$ cat src/rtl/mips_pkg.sv
// Shared MIPS front-end definitions: datapath widths, NOP encoding,
// fetch FSM states and opcode field position.
package mips_pkg;

  localparam int unsigned XLEN       = 32;
  localparam int unsigned OPCODE_W   = 6;
  localparam int unsigned OPCODE_MSB = 31;
  localparam int unsigned OPCODE_LSB = 26;

  // sll $0,$0,0
  localparam logic [XLEN-1:0] NOP_INSTR = 32'h0000_0000;

  typedef enum logic [1:0] {
    FETCH,
    DISCARD,
    HOLD
  } fetch_state_e;

  function automatic logic [XLEN-1:0] align_word(input logic [XLEN-1:0] addr);
    return addr & ~XLEN'(3);
  endfunction

endpackage

$ cat src/rtl/instruction_fetch_ifid_reg.sv
// IF/ID pipeline register: flush beats load; load picks the fetch path or
// the instruction parked in the hold register.
module ifid_reg
  import mips_pkg::*;
#(
  parameter logic [XLEN-1:0] NOP_INSTR = mips_pkg::NOP_INSTR
) (
  input  logic            clk,
  input  logic            reset,
  input  logic            load,
  input  logic            flush,
  input  logic            sel_hold,
  input  logic [XLEN-1:0] fetch_instr,
  input  logic [XLEN-1:0] fetch_pc4,
  input  logic [XLEN-1:0] hold_instr,
  input  logic [XLEN-1:0] hold_pc4,
  output logic            valid,
  output logic [XLEN-1:0] instr,
  output logic [XLEN-1:0] pc_plus4
);

  always_ff @(posedge clk) begin
    if (reset) begin
      valid    <= 1'b0;
      instr    <= NOP_INSTR;
      pc_plus4 <= '0;
    end else if (flush) begin
      valid <= 1'b0;
      instr <= NOP_INSTR;
    end else if (load) begin
      valid    <= 1'b1;
      instr    <= sel_hold ? hold_instr : fetch_instr;
      pc_plus4 <= sel_hold ? hold_pc4 : fetch_pc4;
    end
  end

endmodule

$ cat src/rtl/instruction_fetch.sv
// MIPS IF stage: owns the PC, fetches over a req/ready handshake and feeds
// the IF/ID register, handling redirects, stalls and in-flight discards.
module instruction_fetch
  import mips_pkg::*;
#(
  parameter logic [XLEN-1:0] RESET_PC  = 32'h0000_0000,
  parameter logic [XLEN-1:0] NOP_INSTR = mips_pkg::NOP_INSTR
) (
  input  logic                clk,
  input  logic                reset,
  input  logic                Stall,
  input  logic                Branch,
  input  logic [XLEN-1:0]     BranchTarget,
  input  logic                Jump,
  input  logic [XLEN-1:0]     JumpTarget,
  output logic                IMemReq,
  output logic [XLEN-1:0]     IMemAddr,
  input  logic                IMemReady,
  input  logic [XLEN-1:0]     IMemData,
  output logic                IFID_Valid,
  output logic [XLEN-1:0]     IFID_Instr,
  output logic [XLEN-1:0]     IFID_PCPlus4,
  output logic [OPCODE_W-1:0] Opcode
);

  fetch_state_e    state;
  logic [XLEN-1:0] pc;
  logic [XLEN-1:0] pend_addr;
  logic [XLEN-1:0] hold_instr;
  logic [XLEN-1:0] hold_pc4;
  logic [XLEN-1:0] pc_plus4;
  logic [XLEN-1:0] target;
  logic            redirect;
  logic            ifid_load;
  logic            ifid_flush;
  logic            ifid_sel_hold;

  // Jump outranks Branch when both resolve in the same cycle
  assign redirect = Jump | Branch;
  assign target   = align_word(Jump ? JumpTarget : BranchTarget);
  assign pc_plus4 = pc + XLEN'(4);

  assign IMemReq  = !reset && (state != HOLD);
  assign IMemAddr = (state == DISCARD) ? pend_addr : align_word(pc);

  // IF/ID control: a cycle without a delivered instruction becomes a bubble
  always_comb begin
    ifid_load     = 1'b0;
    ifid_flush    = 1'b0;
    ifid_sel_hold = 1'b0;
    unique case (state)
      FETCH: begin
        if (redirect) begin
          ifid_flush = 1'b1;
        end else if (!Stall) begin
          ifid_load  = IMemReady;
          ifid_flush = !IMemReady;
        end
      end
      DISCARD: ifid_flush = redirect || !Stall;
      HOLD: begin
        if (redirect) begin
          ifid_flush = 1'b1;
        end else if (!Stall) begin
          ifid_load     = 1'b1;
          ifid_sel_hold = 1'b1;
        end
      end
      default: ;
    endcase
  end

  always_ff @(posedge clk) begin
    if (reset) begin
      state      <= FETCH;
      pc         <= RESET_PC;
      pend_addr  <= '0;
      hold_instr <= NOP_INSTR;
      hold_pc4   <= '0;
    end else begin
      unique case (state)
        FETCH: begin
          if (redirect) begin
            pc <= target;
            // the old request is still in flight; keep presenting its address
            if (!IMemReady) begin
              pend_addr <= align_word(pc);
              state     <= DISCARD;
            end
          end else if (IMemReady) begin
            pc <= pc_plus4;
            if (Stall) begin
              hold_instr <= IMemData;
              hold_pc4   <= pc_plus4;
              state      <= HOLD;
            end
          end
        end
        DISCARD: begin
          if (redirect) pc <= target;
          if (IMemReady) state <= FETCH;
        end
        HOLD: begin
          if (redirect) begin
            pc    <= target;
            state <= FETCH;
          end else if (!Stall) begin
            state <= FETCH;
          end
        end
        default: state <= FETCH;
      endcase
    end
  end

  ifid_reg #(
    .NOP_INSTR(NOP_INSTR)
  ) u_ifid_reg (
    .clk        (clk),
    .reset      (reset),
    .load       (ifid_load),
    .flush      (ifid_flush),
    .sel_hold   (ifid_sel_hold),
    .fetch_instr(IMemData),
    .fetch_pc4  (pc_plus4),
    .hold_instr (hold_instr),
    .hold_pc4   (hold_pc4),
    .valid      (IFID_Valid),
    .instr      (IFID_Instr),
    .pc_plus4   (IFID_PCPlus4)
  );

  assign Opcode = IFID_Valid ? IFID_Instr[OPCODE_MSB:OPCODE_LSB] : OPCODE_W'(0);

endmodule

$ cat config.mk
export PLATFORM = ihp-sg13g2
export DESIGN_NAME = instruction_fetch
export DESIGN_NICKNAME = d
export VERILOG_FILES = /design/src/rtl/mips_pkg.sv /design/src/rtl/instruction_fetch_ifid_reg.sv /design/src/rtl/instruction_fetch.sv
export SDC_FILE = /design/constraint.sdc
export NUM_CORES = 1
export LEC_CHECK = 0
export ABC_AREA = 1
export BUFFER_PORTS_ARGS = -buffer_cell sg13g2_buf_2
export CORE_ASPECT_RATIO = 1.75
export CORE_MARGIN = 20
export CORE_UTILIZATION = 61
export CTS_CLUSTER_DIAMETER = 80
export CTS_CLUSTER_SIZE = 6
export DETAILED_ROUTE_END_ITERATION = 8
export PLACE_DENSITY_LB_ADDON = 0.08
export SETUP_SLACK_MARGIN = 0.5
export SYNTH_ARGS = -nofsm -noshare
export SYNTH_HDL_FRONTEND = slang
export SYNTH_SLANG_ARGS = --single-unit
$ cat constraint.sdc
create_clock -name clk -period 4.49 [get_ports clk]
set_input_delay 0 -clock clk [delete_from_list [all_inputs] [get_ports clk]]
set_output_delay 0 -clock clk [all_outputs]
set_load 0.05 [all_outputs]
$ cat ihp-sg13g2_excerpts/config.mk
# Some lines of ihp-sg13g2/config.mk
# The design's config.mk overrides what is set with ?=.
export DONT_USE_CELLS += \
sg13g2_lgcp_1 \
sg13g2_sighold \
sg13g2_slgcp_1 \
sg13g2_dfrbp_2
export IO_PLACER_V ?= Metal2
export IO_PLACER_H ?= Metal3
export CORE_MARGIN ?= 17.5
export PLACE_DENSITY ?= 0.65
export MIN_ROUTING_LAYER    ?= Metal2
export MAX_ROUTING_LAYER    ?= Metal5
$ cat ihp-sg13g2_excerpts/tech.lef
# Some lines of ihp-sg13g2/lef/sg13g2_tech.lef
LAYER Metal2
  TYPE ROUTING ;
  DIRECTION VERTICAL ;
  PITCH 0.48 ;
  WIDTH 0.20 ;
END Metal2
LAYER Metal3
  TYPE ROUTING ;
  DIRECTION HORIZONTAL ;
  PITCH 0.42 ;
  WIDTH 0.20 ;
END Metal3
LAYER Metal4
  TYPE ROUTING ;
  DIRECTION VERTICAL ;
  PITCH 0.48 ;
  WIDTH 0.20 ;
END Metal4
LAYER Metal5
  TYPE ROUTING ;
  DIRECTION HORIZONTAL ;
  PITCH 0.42 ;
  WIDTH 0.20 ;
END Metal5
# Some lines of ihp-sg13g2/lef/sg13g2_stdcell.lef
SITE CoreSite
  CLASS CORE ;
  SIZE 0.48 BY 3.78 ;
END CoreSite
$ cat ihp-sg13g2_excerpts/setRC.tcl
# Some lines of ihp-sg13g2/setRC.tcl
# kohm/um and pF/um, for estimates until the routed wires are extracted.
set_layer_rc -layer Metal2 -resistance 2.53519E-03 -capacitance 1.69121E-04
set_layer_rc -layer Metal3 -resistance 1.54329E-03 -capacitance 1.82832E-04
set_layer_rc -layer Metal4 -resistance 6.31424E-04 -capacitance 1.66454E-04
set_layer_rc -layer Metal5 -resistance 6.84051E-04 -capacitance 8.57431E-05
set_wire_rc -signal -resistance 2.07259E-03 -capacitance 1.73072E-04
set_wire_rc -clock -resistance 2.48603E-03 -capacitance 1.44812E-04
$ cat ihp-sg13g2_excerpts/cells.lib
/* An excerpt, not the whole library; the values are those that the flow read. Cells: for some kinds
   of gate, the type with the most total area after synthesis of the first run. Some cells of the
   worst setup path after synthesis of the first run are included. Delay tables are given for some
   arcs of that path. Where several tables fit an arc's edges, the slowest sets its delay; tables
   that set no delay on this path are left out. Other cells, attributes and tables are omitted. */
/* ihp-sg13g2/lib/sg13g2_stdcell_typ_1p20V_25C.lib */
library (sg13g2_stdcell_typ_1p20V_25C) {
  delay_model : table_lookup;
  capacitive_load_unit (1,pf);
  leakage_power_unit : "1pW";
  time_unit : "1ns";
  voltage_unit : "1V";
  nom_temperature : 25;
  nom_voltage : 1.2;
  operating_conditions (sg13g2_stdcell_typ_1p20V_25C) {
    process : 1;
    temperature : 25;
    voltage : 1.2;
  }
  lu_table_template (TIMING_DELAY_7x7ds1) {
    variable_1 : input_net_transition;
    variable_2 : total_output_net_capacitance;
  }
  cell (sg13g2_a21oi_1) {
    area : 9.072;
    cell_leakage_power : 114.477;
    pin (Y) {
      direction : "output";
      function : "!((A1*A2)+B1)";
      max_capacitance : 0.3;
    }
    pin (A1) {
      direction : "input";
      capacitance : 0.00301392;
      rise_capacitance : 0.00298592;
      fall_capacitance : 0.00304192;
    }
    pin (A2) {
      direction : "input";
      capacitance : 0.00304949;
      rise_capacitance : 0.00309582;
      fall_capacitance : 0.00300316;
    }
    pin (B1) {
      direction : "input";
      capacitance : 0.00287829;
      rise_capacitance : 0.0029488;
      fall_capacitance : 0.00280779;
    }
  }
  cell (sg13g2_dfrbpq_1) {
    area : 48.9888;
    cell_leakage_power : 510.516;
    pin (Q) {
      direction : "output";
      function : "IQ";
      max_capacitance : 0.3;
    }
    pin (CLK) {
      direction : "input";
      capacitance : 0.00276968;
      rise_capacitance : 0.00296935;
      fall_capacitance : 0.00253673;
    }
    pin (D) {
      direction : "input";
      capacitance : 0.00141962;
      rise_capacitance : 0.00140953;
      fall_capacitance : 0.00142972;
    }
    pin (RESET_B) {
      direction : "input";
      capacitance : 0.00508666;
      rise_capacitance : 0.00509659;
      fall_capacitance : 0.00507838;
    }
    ff (IQ,IQN) {
      clear : "RESET_B'";
      clocked_on : "CLK";
      next_state : "D";
    }
  }
  cell (sg13g2_inv_1) {
    area : 5.4432;
    cell_leakage_power : 63.0032;
    pin (Y) {
      direction : "output";
      function : "!(A)";
      max_capacitance : 0.3;
    }
    pin (A) {
      direction : "input";
      capacitance : 0.00286745;
      rise_capacitance : 0.0029192;
      fall_capacitance : 0.00281571;
    }
  }
  cell (sg13g2_nand2_1) {
    area : 7.2576;
    cell_leakage_power : 81.2456;
    pin (Y) {
      direction : "output";
      function : "!(A*B)";
      max_capacitance : 0.3;
    }
    pin (A) {
      direction : "input";
      capacitance : 0.00288593;
      rise_capacitance : 0.00292764;
      fall_capacitance : 0.00284422;
    }
    pin (B) {
      direction : "input";
      capacitance : 0.00297812;
      rise_capacitance : 0.00309603;
      fall_capacitance : 0.0028602;
    }
  }
  cell (sg13g2_nand3_1) {
    area : 9.072;
    pin (Y) {
      direction : "output";
      function : "!(A*B*C)";
      max_capacitance : 0.3;
      timing () {
        related_pin : "A";
        timing_sense : negative_unate;
        timing_type : combinational;
        cell_fall (TIMING_DELAY_7x7ds1) {
          index_1 ("0.0186, 0.0966, 0.174, 0.3294, 0.6408, 1.263, 2.5074");
          index_2 ("0.001, 0.0234, 0.039, 0.0648, 0.108, 0.18, 0.3");
          values ( \
            "0.0439296, 0.180243, 0.273306, 0.426913, 0.684112, 1.11264, 1.82685", \
            "0.0694206, 0.217081, 0.310674, 0.464647, 0.722055, 1.15111, 1.86538", \
            "0.0856332, 0.252329, 0.347774, 0.502035, 0.759518, 1.18809, 1.90242", \
            "0.108146, 0.311207, 0.416124, 0.575859, 0.834069, 1.2623, 1.97746", \
            "0.140848, 0.401689, 0.527262, 0.708536, 0.98259, 1.41476, 2.12781", \
            "0.187646, 0.531913, 0.692326, 0.915855, 1.23504, 1.70455, 2.43509", \
            "0.254861, 0.712685, 0.926169, 1.21319, 1.61689, 2.17871, 2.99382" \
          );
        }
      }
    }
    pin (A) {
      direction : "input";
      capacitance : 0.00287977;
      rise_capacitance : 0.00291574;
      fall_capacitance : 0.0028438;
    }
    pin (B) {
      direction : "input";
      capacitance : 0.00300949;
      rise_capacitance : 0.00311491;
      fall_capacitance : 0.00290407;
    }
    pin (C) {
      direction : "input";
      capacitance : 0.00297917;
      rise_capacitance : 0.00310025;
      fall_capacitance : 0.00285809;
    }
  }
  cell (sg13g2_o21ai_1) {
    area : 9.072;
    cell_leakage_power : 126.64;
    pin (Y) {
      direction : "output";
      function : "!((A1+A2)*B1)";
      max_capacitance : 0.3;
    }
    pin (A1) {
      direction : "input";
      capacitance : 0.00337155;
      rise_capacitance : 0.00346418;
      fall_capacitance : 0.00327892;
    }
    pin (A2) {
      direction : "input";
      capacitance : 0.0033406;
      rise_capacitance : 0.00352754;
      fall_capacitance : 0.00315366;
    }
    pin (B1) {
      direction : "input";
      capacitance : 0.00320963;
      rise_capacitance : 0.00329962;
      fall_capacitance : 0.00311964;
    }
  }
  cell (sg13g2_xnor2_1) {
    area : 14.5152;
    pin (Y) {
      direction : "output";
      function : "!(A^B)";
      max_capacitance : 0.3;
      timing () {
        related_pin : "B";
        timing_sense : positive_unate;
        timing_type : combinational;
        when : "A";
        cell_fall (TIMING_DELAY_7x7ds1) {
          index_1 ("0.0186, 0.0966, 0.174, 0.3294, 0.6408, 1.263, 2.5074");
          index_2 ("0.001, 0.0234, 0.039, 0.0648, 0.108, 0.18, 0.3");
          values ( \
            "0.0719399, 0.16319, 0.226812, 0.332832, 0.510714, 0.807499, 1.30246", \
            "0.103958, 0.197621, 0.261463, 0.36738, 0.544958, 0.841922, 1.3369", \
            "0.124748, 0.219568, 0.283388, 0.389361, 0.566959, 0.863857, 1.35867", \
            "0.154555, 0.252014, 0.315671, 0.421833, 0.598694, 0.895938, 1.39053", \
            "0.19492, 0.296388, 0.360298, 0.466335, 0.643191, 0.939194, 1.43381", \
            "0.244924, 0.354675, 0.419307, 0.524735, 0.701758, 0.997893, 1.49123", \
            "0.304219, 0.432399, 0.497355, 0.60497, 0.782212, 1.07803, 1.5721" \
          );
        }
      }
    }
    pin (A) {
      direction : "input";
      capacitance : 0.00562179;
      rise_capacitance : 0.00565498;
      fall_capacitance : 0.0055886;
    }
    pin (B) {
      direction : "input";
      capacitance : 0.00508831;
      rise_capacitance : 0.00510961;
      fall_capacitance : 0.00506701;
    }
  }
}
# Word level (Yosys, flattened, before mapping)
# Index checks and enable logic that the tools add are counted.
[word_totals]
register_bits = 193
inputBits = 102
out_inout_bits = 104
elab_cells = 63
[classes]
n_addsub = 1
eq_ne = 9
mux = 27
bitwise = 4
n_reduce_logical = 14
[op_table]
columns = ["cell", "n"]
rows = [
  ["two-way mux 32 bit", 7],
  ["case mux 32 bit (2 select lines)", 1],
  ["adder 32 x 3 -> 32 bit, second input constant", 1],
  ["two-way mux 2 bit", 7],
  ["inequality test 3 bit, second input constant", 4],
  ["two-way mux 1 bit", 8],
  ["two-way mux 6 bit", 1],
  ["case mux 2 bit (3 select lines)", 1],
  ["AND reduction 3 bit", 2],
  ["AND reduction 5 bit", 1],
  ["inequality test 2 bit, second input constant", 2],
  ["AND reduction 4 bit", 1],
  ["OR reduction 2 bit", 2],
  ["zero test 1 bit", 3],
  ["NOT 1 bit", 3],
  ["case mux 1 bit (3 select lines)", 1],
  ["== test 2 x 1 -> 1 bit, second input constant", 1],
  ["== test 2 bit, second input constant", 1],
  ["zero test 2 bit", 1],
  ["inequality test 2 x 1 -> 1 bit, second input constant", 1],
  ["case mux 1 bit (2 select lines)", 1],
  ["AND reduction 2 bit", 1],
  ["nonzero test 2 bit", 1],
  ["logical AND 1 bit", 1],
  ["2 further kinds", 2],
]

# Depth between registers and ports, before layout
# Gate-level depths: netlist of the first run.
[depth]
depth_word = 6
ltp_mapped = 14
depth_no_buf = 12

# Modules after synthesis
# A second synthesis of the first run with hierarchy kept.
[hier_totals]
cells_unflattened = 1359
area_unflattened_um2 = 18984.1
[modules_own_cells]
columns = ["module", "n_inst", "cells_per_inst", "area_each_um2", "seq_area_each_um2"]
rows = [
  ["instruction_fetch", 1, 868, 12210.9, 6074.6],
  ["ifid_reg", 1, 491, 6773.2, 3184.3],
]

# Worst setup path after synthesis of the first run
# Ideal clock, no wire load.
[synth_timing]
kind = "register to register"
start = "reg pc[2]"
end = "reg u_ifid_reg.pc_plus4[27]"
setup_ns = 0.127
t_arrival_ns = 1.531
required_ns = 4.363
slack_ns = 2.832
path_stages_with_launch = 14
n_path_buf = 2
period_less_slack_ns = 1.658
cell_sequence = "dfrbpq_1 buf_8 nand3_1 nor3_2 nand4_1 buf_4 nor3_2 nand4_1 nor3_2 nand2_1 xnor2_1 nand2_1 nand2b_1 a21oi_1"
[synth_via]
elab_chain_cells = 2
[synth_lines]
columns = ["item", "line_no", "rtl"]
rows = [
  ["start, declared", "instruction_fetch.sv:27", "logic [XLEN-1:0] pc;"],
  ["start signal, assigned", "instruction_fetch.sv:84", "pc <= target;"],
  ["start signal, assigned", "instruction_fetch.sv:91", "pc <= pc_plus4;"],
  ["start signal, assigned", "instruction_fetch.sv:100", "if (redirect) pc <= target;"],
  ["adder 32 x 3 -> 32 bit", "instruction_fetch.sv:41", "assign pc_plus4 = pc + XLEN'(4);"],
  ["two-way mux 32 bit", "instruction_fetch_ifid_reg.sv:33", "pc_plus4 <= sel_hold ? hold_pc4 : fetch_pc4;"],
  ["end signal, assigned", "instruction_fetch_ifid_reg.sv:33", ""],
  ["end, declared", "instruction_fetch_ifid_reg.sv:19", "output logic [XLEN-1:0] pc_plus4"],
]
# Every way passes these cells.
# A chain may end at the register's enable or synchronous reset.

# Worst setup path after layout of the first run
[layout_timing]
start = "reg pc[2]"
end = "reg u_ifid_reg.pc_plus4[30]"
# The elaborated chain is that of the path after synthesis.

# Use of the excerpt's cells after synthesis of the first run
[synth_cell_usage]
columns = ["lib_cell", "n", "area_um2"]
rows = [
  ["dfrbpq_1", 187, 9160.9],
  ["a21oi_1", 227, 2059.3],
  ["o21ai_1", 185, 1678.3],
  ["nand2_1", 171, 1241.0],
  ["inv_1", 174, 947.1],
  ["xnor2_1", 13, 188.7],
  ["nand3_1", 17, 154.2],
  ["other types (18)", 260, 2476.7],
  ["total", 1234, 17906.3],
]

# Worst setup path after synthesis of the first run, arc by arc
# Ideal clock, no wire load.
[synth_launch]
kind = "register to register"
launch_clk_at_ns = 0.0000
[synth_path_arcs]
columns = ["lib_cell", "pins", "edge_in_out", "input_transition_ns", "output_load_pF", "arc_delay_ns"]
rows = [
  ["dfrbpq_1", "CLK to Q", "rise to rise", 0.0000, 0.0087, 0.1698],
  ["buf_8", "A to X", "rise to rise", 0.0467, 0.0210, 0.0774],
  ["nand3_1", "A to Y", "rise to fall", 0.0253, 0.0130, 0.1194],
  ["nor3_2", "C to Y", "fall to rise", 0.1325, 0.0139, 0.1386],
  ["nand4_1", "A to Y", "rise to fall", 0.1364, 0.0036, 0.1148],
  ["buf_4", "A to X", "fall to fall", 0.0945, 0.0186, 0.1112],
  ["nor3_2", "C to Y", "fall to rise", 0.0316, 0.0117, 0.0987],
  ["nand4_1", "A to Y", "rise to fall", 0.1121, 0.0082, 0.1482],
  ["nor3_2", "C to Y", "fall to rise", 0.1368, 0.0226, 0.1816],
  ["nand2_1", "A to Y", "rise to fall", 0.1864, 0.0051, 0.0923],
  ["xnor2_1", "B to Y", "fall to fall", 0.0696, 0.0087, 0.1249],
  ["nand2_1", "A to Y", "fall to rise", 0.0742, 0.0031, 0.0453],
  ["nand2b_1", "B to Y", "rise to fall", 0.0424, 0.0030, 0.0539],
  ["a21oi_1", "A1 to Y", "fall to rise", 0.0352, 0.0014, 0.0548],
]
[synth_capture]
t_arrival_ns = 1.5308
required_ns = 4.3627
slack_ns = 2.8320

==> results.sh, run 1 <==
export IMPL_status="finished with violations"
export IMPL_violations="fanout limit"
export IMPL_p_seq_share_pct=54.2
export IMPL_slew_headroom_pct=81.4
export IMPL_design_area_um2=24000
export IMPL_vias=9966
export IMPL_ys_ff_latch=187
export IMPL_clock_latency_ns=0.37
export IMPL_overflow=0
export IMPL_nets=1870
export IMPL_tns_ns=0
export IMPL_seq_area_um2=9160
export IMPL_crit_type="flop to flop"
export IMPL_critPathSlowestCell="nand4_1"
export IMPL_yosys_cell_count_top_type="a21oi_1"
export IMPL_rows=59
export IMPL_syn_area_per_cell_um2=14.5
export IMPL_postCtsSetupRepairBufs=0
export IMPL_netlist_top_cells_count="a21oi_1 (227), dfrbpq_1 (187), o21ai_1 (185), inv_1 (174), nand2_1 (171)"
export IMPL_n_fill_cell=1089
export IMPL_slowest_delay_ns=0.37
export IMPL_syn_inst=1234
export IMPL_clock_skew_ns=0.00755
export IMPL_drt_first_iter_violations=647
export IMPL_peakVddDrop_mv=4.69
export IMPL_htree_levels=5
export IMPL_routed_wirelength_mm=41.2
export IMPL_rsz0062_at_grt="false"
export IMPL_drive_gt1_share_pct=14.2
export IMPL_synth_area_um2=17900
export IMPL_period_share_pct=54.4
export IMPL_postRouteAntennaNets=0
export IMPL_cp_start_kind="flop"
export IMPL_p_sw_uw=826
export IMPL_critical_path_buf_inv_count=0
export IMPL_cp_end_kind="flop"
export IMPL_swShare_pct=18.8
export IMPL_portBuffers=197
export IMPL_syn2layout_area_growth_pct=34.0
export IMPL_worstMarginPinSlew_ns=0.466
export IMPL_setup_violations_final=0
export IMPL_multi_input_area_um2=6970
export IMPL_totalPowerFinal_uw=4390
export IMPL_yosysSeqAreaShare_pct=51.2
export IMPL_cts_sinks=187
export IMPL_slew_violations=0
export IMPL_power_density_nw_per_um2=183
export IMPL_antenna_found_initial=0
export IMPL_maxCapViolCount=0
export IMPL_cts_repair_resized=0
export IMPL_hold_class="primary input to flop"
export IMPL_yosysUniqueCellTypes=25
export IMPL_cp_max_fo=7
export IMPL_place_area_um2=21200
export IMPL_period_needed_ns=2.44
export IMPL_hold_buffers=80
export IMPL_gp_congestion=0.577
export IMPL_dieHeight_um=267
export IMPL_worst_slack_ns=2.05
export IMPL_cp_required_ns=4.73
export IMPL_fanout_violations=1
export IMPL_arrival_ns=2.68
export IMPL_dp_worst_setup_slack_ns=2.10
export IMPL_pwr_share_clk_pct=36.1
export IMPL_ys_warnings_count=1
export IMPL_cts_tree="built"
export IMPL_synth_top_cell_area_share_pct=51.2
export IMPL_yosysTopAreaCell="dfrbpq_1"
export IMPL_io_pins=206
export IMPL_taps=0
export IMPL_drc=0
export IMPL_first_pass_iters=6
export IMPL_grt_max_degree=17
export IMPL_antenna_cells=0
export IMPL_fmax_ghz=0.410
export IMPL_vias_per_cell=5.63
export IMPL_grt_pass1_wl_mm=64.1
export IMPL_numCtsBuffers=49
export IMPL_core_area_um2=28800
export IMPL_grt_pass1_vias=9669
export IMPL_path_cells="nand3_1 > nor3_2 > nand4_1 > nor3_2 > nand4_1 > nor3_2 > nand4_1 > nand3_1 > nand2_1 > a21oi_2"
export IMPL_cts_clk_slew_worst_paths_ns=0.03
export IMPL_p_comb_share_pct=9.7
export IMPL_grtUsageTotal_pct=12.1
export IMPL_hpwlAfterDp_mm=29.5
export IMPL_finalHoldViolations=0
export IMPL_synthFlopType="dfrbpq_1"
export IMPL_leakagePower_uw=0.476
export IMPL_fp_dieW_um=170
export IMPL_hold_ws_ns=0.0309
export IMPL_die_area_um2=45200
export IMPL_cts_root_buffer="buf_8"
export IMPL_cp_top_family="simple AND/OR/NAND/NOR gates"
export IMPL_intPower_uw=3560
export IMPL_synth_area_leaders="dfrbpq_1 (51%), a21oi_1 (12%), o21ai_1 (9.4%), nand2_1 (6.9%), inv_1 (5.3%)"
export IMPL_route_detailed_wl_per_inst_um=23.3
export IMPL_clk_path_buf_depth=3
export IMPL_start_util_pct=62.2
==> sequential cells by signal, indices dropped and copies added, names as in the netlist <==
| register | cells |
|---|---|
| u_ifid_reg.instr | 32 |
| state | 2 |
| pend_addr | 30 |
| hold_pc4 | 30 |
| hold_instr | 32 |
| u_ifid_reg.valid | 1 |
| pc | 30 |
| u_ifid_reg.pc_plus4 | 30 |
==> final timing paths <==
kind              cells past startpoint  slack, ns        startpoint                       to
hold / removal                        6       0.03  BranchTarget[21]                   pc[21]
setup reg to reg                     10       2.05             pc[2]  u_ifid_reg.pc_plus4[30]
setup / recovery                     10       2.05             pc[2]  u_ifid_reg.pc_plus4[30]
hold reg to reg                       2       0.28     pend_addr[22]            pend_addr[22]
==> worst register-to-register path: stages, from the launching register on <==
cell and delay, ns:
dfrbpq_1 0.25, nand3_1 0.19, nor3_2 0.17, nand4_1 0.37, nor3_2 0.23, nand4_1 0.27, nor3_2 0.30, nand4_1 0.26
nand3_1 0.11, nand2_1 0.09, a21oi_2 0.07
==> layout by cell type, fill, tap and decap left out, types with 7 or more instances in the layout <==
cell,n
nand2b_1,25
o21ai_1,185
buf_8,33
buf_16,16
a21oi_1,227
xnor2_1,13
nor2_1,34
nand3_1,17
nand4_1,7
a221oi_1,40
inv_1,179
buf_1,126
dfrbpq_1,187
dlygate4sd3_1,80
a21o_1,13
tiehi,187
nand2_1,171
and2_1,9
nor3_1,8
buf_2,197
==> power groups by stage <==
stage / Combinational, µW / Sequential [µW] / Clock, µW
6_report: 425 / 2380 / 1580
5_1_grt: 463 / 2390 / 1660
4_1_cts: 414 / 2380 / 1590
3_5_place_dp: 364 / 2400 / 0
3_3_place_gp: 356 / 2400 / 0
2_1_floorplan: 244 / 2400 / 0
==> cells by family after synthesis <==
family          count (synthesis)  share of synthesized area [%]
compound gates                467                           25.2
xor+xnor                       14                           1.13
buf+inv                       283                           9.84
flops                         187                           51.2
mux                             4                          0.405
other cells                     2                         0.0811
simple gates                  277                           12.2
==> through the flow <==
stage	utilization [%]	instances
after floorplan	-	1423
after global placement	73.5	1637
after detailed placement	73.5	1637
after CTS	83.4	1771
after global routing	83.4	1771
final	83.4	1771
==> layout make-up <==
class | count | area share (%)
Timing Repair Buffer | 403 | 16.7
Inverter | 174 | 3.95
Clock buffer | 49 | 6.27
Clock inverter | 5 | 0.113
Tie cell | 191 | 5.78
Multi-Input combinational cell | 762 | 29.0
Sequential cell | 187 | 38.2
==> per-layer routing <==
layer	routed length, µm	vias to the layer above	global-route usage (%)
Metal5	0	-	0
Metal4	1890	0	0.0894
Metal3	17000	349	17.2
Metal2	22400	4491	32.8
Metal1	-	5126	-
Power figures use the tool's default switching activity.
==> run 2, diff against run 1 <==
--- a/config.mk
+++ b/config.mk
@@ -9,7 +9,7 @@
 export BUFFER_PORTS_ARGS = -buffer_cell sg13g2_buf_2
 export CORE_ASPECT_RATIO = 1.75
 export CORE_MARGIN = 20
-export CORE_UTILIZATION = 61
+export CORE_UTILIZATION = 51
 export CTS_CLUSTER_DIAMETER = 80
 export CTS_CLUSTER_SIZE = 6
 export DETAILED_ROUTE_END_ITERATION = 8
==> constraint.sdc (replaced) <==
create_clock -name clk -period 2.1 [get_ports clk]
set_input_delay 0 -clock clk [delete_from_list [all_inputs] [get_ports clk]]
set_output_delay 0 -clock clk [all_outputs]
set_load 0.05 [all_outputs]
==> run 2 against run 1 <==
  * The run still ends with fanout limit unresolved
  * Final cell count rose by 4.2%
  * Sequential share of layout area shrank 1.4 points
  * Final area up 3.9%
  * Clock power rose by 110%
  * Power increased by 120%
  * Critical endpoint is now hold_pc4[30]
==> results.sh, run 2 (synthesis results as in run 1) <==
export IMPL_multi_input_area_um2=7170
export IMPL_power_density_nw_per_um2=379
export IMPL_drive_gt1_share_pct=18.0
export IMPL_reg_top3="hold_instr (32), u_ifid_reg.instr (32)"
export IMPL_cts_tree="built"
export IMPL_route_detailed_wl_per_inst_um=22.5
export IMPL_peakVddDrop_mv=25.2
export IMPL_crit_type="flop to flop"
export IMPL_antenna_cells=0
export IMPL_grt_max_degree=17
export IMPL_first_pass_iters=4
export IMPL_arrival_ns=2.07
export IMPL_routed_wirelength_mm=41.5
export IMPL_portBuffers=197
export IMPL_cts_root_buffer="buf_8"
export IMPL_leakagePower_uw=0.732
export IMPL_design_area_um2=24900
export IMPL_clk_path_buf_depth=3
export IMPL_swShare_pct=18.9
export IMPL_start_util_pct=52.5
export IMPL_grtUsageTotal_pct=10.5
export IMPL_slew_headroom_pct=85.6
export IMPL_fmax_ghz=0.547
export IMPL_worst_slack_ns=0.271
export IMPL_slew_violations=0
export IMPL_htree_levels=5
export IMPL_antenna_found_initial=0
export IMPL_fanout_violations=1
export IMPL_place_area_um2=21400
export IMPL_n_fill_cell=1634
export IMPL_period_needed_ns=1.83
export IMPL_postRouteAntennaNets=0
export IMPL_path_cells="nand3_1 > nor3_2 > nand4_1 > buf_2 > nor3_2 > nand4_1 > buf_2 > nor3_2 > buf_8 > nand4_1 > a21oi_1 > a21oi_2 > nor2_2"
export IMPL_seq_area_um2=9170
export IMPL_overflow=0
export IMPL_numCtsBuffers=49
export IMPL_p_seq_share_pct=54.0
export IMPL_maxCapViolCount=0
export IMPL_drc=0
export IMPL_mostFrequentLayoutCells="buf_2 (216), a21oi_1 (208), tiehi (187), o21ai_1 (185), dfrbpq_1 (182)"
export IMPL_dp_worst_setup_slack_ns=-0.00523
export IMPL_syn2layout_area_growth_pct=39.2
export IMPL_die_area_um2=52300
export IMPL_vias=9980
export IMPL_setup_violations_final=0
export IMPL_nets=1945
export IMPL_p_comb_share_pct=10.2
export IMPL_cp_start_kind="flop"
export IMPL_hold_class="primary input to flop"
export IMPL_taps=0
export IMPL_core_area_um2=34100
export IMPL_pwr_share_clk_pct=35.9
export IMPL_drt_first_iter_violations=542
export IMPL_rows=64
export IMPL_clock_latency_ns=0.37
export IMPL_clock_skew_ns=0.00853
export IMPL_p_sw_uw=1790
export IMPL_vias_per_cell=5.41
export IMPL_post_route_util_pct=73.0
export IMPL_grt_pass1_vias=9952
export IMPL_status="finished with violations"
export IMPL_cp_required_ns=2.35
export IMPL_cts_sinks=187
export IMPL_intPower_uw=7660
export IMPL_cp_end_kind="flop"
export IMPL_final_common_cell="buf_2"
export IMPL_fp_dieW_um=182
export IMPL_grt_pass1_wl_mm=64.4
export IMPL_cp_max_fo=7
export IMPL_gp_congestion=0.562
export IMPL_critPathSlowestCell="dfrbpq_2"
export IMPL_dieHeight_um=288
export IMPL_cts_clk_slew_worst_paths_ns=0.03
export IMPL_io_pins=206
export IMPL_violations="fanout limit"
export IMPL_finalHoldViolations=0
export IMPL_worstMarginPinSlew_ns=0.361
export IMPL_hpwlAfterDp_mm=31.2
export IMPL_rsz0062_at_grt="true"
export IMPL_slowest_delay_ns=0.20
export IMPL_period_share_pct=87.1
==> run 2: critical path, delay by kind of cell, from the launching register on <==
| family | cells | cell delay (ns) |
|---|---|---|
| AOI/OAI and AO/OA | 2 | 0.20 |
| buffers and inverters | 3 | 0.36 |
| DFF | 1 | 0.20 |
| and+or+nand+nor | 8 | 0.93 |
==> run 2: per-stage QoR <==
| stage | setup TNS, ns | std cells | total power (µW) | hold WS [ns] |
|---|---|---|---|---|
| after floorplan | 0 | 1423 | 5650 | 0.0995 |
| after global placement | 0 | 1661 | 5920 | 0.172 |
| after detailed placement | -0.00523 | 1661 | 5930 | 0.181 |
| after CTS | 0 | 1824 | 9450 | 0.00126 |
| after global routing | 0 | 1846 | 9740 | 0.0252 |
| final | 0 | 1846 | 9440 | 0.0274 |
==> run 2: layout make-up <==
| type | instances | area share (%) |
|---|---|---|
| timing repair buffer | 478 | 18.9 |
| tie | 191 | 5.56 |
| sequential | 187 | 36.8 |
| inverter | 174 | 3.92 |
| clock buffer | 49 | 6.03 |
| multi-input combinational | 762 | 28.7 |
| clock inverter | 5 | 0.109 |
==> run 2: final timing paths <==
check | end | start | cells past startpoint | slack (ns)
setup reg to reg | hold_pc4[30] | pc[2] | 13 | 0.27
setup / recovery | hold_pc4[30] | pc[2] | 13 | 0.27
hold reg to reg | pend_addr[27] | pend_addr[27] | 2 | 0.29
hold / removal | pc[13] | JumpTarget[13] | 6 | 0.03
==> run 2: repair_timing <==
action / 4_1_cts / 5_1_grt
setup buffers: 26 / 22
hold endpoints to repair: 98 / 0
resized for setup: 30 / 47
setup endpoints to repair: 78 / 82
pin swaps: 13 / 22
hold buffers: 83 / 0
==> run 2: power by group through the flow <==
| stage | sequential (µW) | combinational [µW] | clock, µW |
|---|---|---|---|
| 2_1_floorplan | 5130 | 523 | 0 |
| 3_3_place_gp | 5130 | 787 | 0 |
| 3_5_place_dp | 5130 | 795 | 0 |
| 4_1_cts | 5090 | 924 | 3430 |
| 5_1_grt | 5100 | 1050 | 3580 |
| 6_report | 5100 | 961 | 3390 |
==> run 2: metal layers <==
| layer | wire [µm] | up-vias | global-route usage (%) |
|---|---|---|---|
| Metal5 | 11 | - | 0 |
| Metal4 | 1360 | 2 | 0.0173 |
| Metal3 | 17300 | 235 | 15.2 |
| Metal2 | 22800 | 4466 | 28.3 |
| Metal1 | - | 5277 | - |
==> run 3, diff against run 2 <==
--- a/config.mk
+++ b/config.mk
@@ -7,14 +7,13 @@
 export LEC_CHECK = 0
 export ABC_AREA = 1
 export BUFFER_PORTS_ARGS = -buffer_cell sg13g2_buf_2
-export CORE_ASPECT_RATIO = 1.75
 export CORE_MARGIN = 20
 export CORE_UTILIZATION = 51
 export CTS_CLUSTER_DIAMETER = 80
 export CTS_CLUSTER_SIZE = 6
 export DETAILED_ROUTE_END_ITERATION = 8
 export PLACE_DENSITY_LB_ADDON = 0.08
-export SETUP_SLACK_MARGIN = 0.5
+export SETUP_SLACK_MARGIN = 0.4
 export SYNTH_ARGS = -nofsm -noshare
 export SYNTH_HDL_FRONTEND = slang
 export SYNTH_SLANG_ARGS = --single-unit
==> run 3 against run 2 <==
  * The flow still finishes with violations (fanout limit)
  * Die area decreased by 1.1%
  * Register-to-register slack got worse by 0.04 ns
  * Sequential power barely moved
  * Combinational power shrank 3.0%
  * Worst setup slack worse by 0.035 ns
  * Clock-buffer cell count did not move
  * Clock skew is 0.0012 ns higher
  * Global-route usage up 0.14 points
  * Power fell by 0.32%
  * Flip-flop and latch count stayed put
  * Non-clock buffer count fell by 20
  * Largest cell class unchanged
==> results.sh, run 3 (synthesis results as in run 1) <==
export IMPL_htree_levels=5
export IMPL_totalPowerFinal_uw=9410
export IMPL_cp_end_kind="flop"
export IMPL_leakagePower_uw=0.734
export IMPL_vias_per_cell=5.43
export IMPL_hold_class="primary input to flop"
export IMPL_grt_max_degree=17
export IMPL_path_cells="nand3_1 > nor3_2 > buf_1 > buf_1 > buf_1 > buf_1 > buf_1 > buf_2 > buf_2 > buf_1 > buf_1 > buf_1 > buf_2 > inv_2 > o21ai_1 > and2_2 > nand2_2 > a221oi_1"
export IMPL_rows=48
export IMPL_gp_congestion=0.525
export IMPL_route_detailed_wl_per_inst_um=23.3
export IMPL_metal2Wirelength_mm=23.9
export IMPL_start_util_pct=52.7
export IMPL_mostFrequentLayoutCells="buf_2 (220), a21oi_1 (212), tiehi (187), o21ai_1 (185), dfrbpq_1 (183)"
export IMPL_dp_worst_setup_slack_ns=0.0972
export IMPL_wl_metal4_mm=1.29
export IMPL_taps=0
export IMPL_r2r_end="pc[8]"
export IMPL_r2r_slack_ns=0.24
export IMPL_drt_first_iter_violations=500
export IMPL_period_share_pct=88.8
export IMPL_syn2layout_area_growth_pct=37.1
export IMPL_arrival_ns=2.09
export IMPL_fmax_ghz=0.536
export IMPL_antenna_cells=0
export IMPL_slew_violations=0
export IMPL_cp_max_fo=4
export IMPL_clock_latency_ns=0.37
export IMPL_drive_gt1_share_pct=18.6
export IMPL_setup_violations_final=0
export IMPL_postRouteAntennaNets=0
export IMPL_vias=9914
export IMPL_cts_clk_slew_worst_paths_ns=0.03
export IMPL_crit_type="flop to flop"
export IMPL_antenna_found_initial=0
export IMPL_overflow=0
export IMPL_metal3_length_mm=17.4
export IMPL_status="finished with violations"
export IMPL_io_pins=206
export IMPL_rsz0062_at_grt="true"
export IMPL_cp_required_ns=2.33
export IMPL_die_area_um2=51700
export IMPL_slowest_delay_ns=0.20
export IMPL_portBuffers=197
export IMPL_reg2regPathDepth=18
export IMPL_drc=0
export IMPL_worstMarginPinSlew_ns=0.317
export IMPL_fanout_violations=1
export IMPL_routed_wirelength_mm=42.6
export IMPL_cts_tree="built"
export IMPL_clock_skew_ns=0.00974
export IMPL_maxCapViolCount=0
export IMPL_grt_pass1_vias=9874
export IMPL_critPathMostFrequentCell="buf_1"
export IMPL_numCtsBuffers=49
export IMPL_peakVddDrop_mv=11.3
export IMPL_crit_path_end="pc[8]"
export IMPL_final_common_cell="buf_2"
export IMPL_clk_path_buf_depth=3
export IMPL_fp_dieW_um=227
export IMPL_tns_ns=0
export IMPL_top_layer="Metal5"
export IMPL_cp_start_kind="flop"
export IMPL_worstSetupStartpoint="pc[4]"
export IMPL_power_density_nw_per_um2=384
export IMPL_grtUsageTotal_pct=10.6
export IMPL_slew_headroom_pct=87.4
export IMPL_cts_root_buffer="buf_8"
export IMPL_dieHeight_um=227
export IMPL_reg_top3="hold_instr (32), u_ifid_reg.instr (32)"
export IMPL_rr_startpoint="pc[4]"
export IMPL_cts_sinks=187
export IMPL_worst_slack_ns=0.236
export IMPL_core_area_um2=34000
export IMPL_hpwlAfterDp_mm=32.3
export IMPL_nets=1925
export IMPL_violations="fanout limit"
export IMPL_grt_pass1_wl_mm=64.9
export IMPL_period_needed_ns=1.86
export IMPL_critPathSlowestCell="dfrbpq_2"
export IMPL_finalHoldViolations=0
export IMPL_first_pass_iters=5
-- run 3: routing by layer --
| layer | global-route usage (%) | vias to the layer above |
|---|---|---|
| Metal4 | 0 | 4 |
| Metal3 | 15.7 | 241 |
| Metal1 | - | 5236 |
| Metal2 | 28.2 | 4433 |
| Metal5 | 0 | - |
-- run 3: worst min path at each step --
stage                      from       endpoint  slack [ns]  depth (start not counted)
3_3_place_gp        IMemData[2]  hold_instr[2]        0.17                          3
2_1_floorplan       IMemData[0]  hold_instr[0]         0.1                          2
6_report        BranchTarget[2]          pc[2]        0.01                          4
3_5_place_dp        IMemData[8]  hold_instr[8]        0.18                          3
5_1_grt        BranchTarget[15]         pc[15]       0.008                          6
4_1_cts        BranchTarget[15]         pc[15]      0.0008                          6
-- run 3: final cells by class --
cell class	count	area [µm²]
clock buffer	49	1500
multi-input combinational	762	7160
tie	191	1390
inverter	174	974
timing repair buffer	458	4330
clock inverter	5	27.2
fill	1660	9420
sequential	187	9170
-- run 3: critical path, delay by kind of cell, from the launching register on --
family | cells | cell delay (ns)
buffers and inverters | 12 | 0.81
AND/OR/NAND/NOR | 4 | 0.47
AO/OA/AOI/OAI | 2 | 0.24
flip-flops | 1 | 0.20
-- run 3: power by group --
part	total [µW]	switching, µW	internal [µW]
Clock	3390	1120	2270
Combinational	932	594	338
Sequential	5100	77.3	5020
-- run 3: metrics by stage --
step	utilization, %	area [µm²]	hold slack [ns]	instances
after global placement	62.8	21300	0.175	1655
final	72.3	24500	0.0131	1826
after floorplan	-	19300	0.0995	1423
after detailed placement	62.8	21300	0.178	1655
after CTS	71.1	24100	0.000760	1800
after global routing	72.3	24500	0.00822	1826
-- run 3: repair_timing --
action                                  in CTS  in global routing
endpoints found under the setup margin      60                 87
hold buffers                                58                  0
setup buffers                               33                 26
endpoints found under the hold margin       82                  0
pin swaps                                   16                 26
gates resized for setup                     21                 58
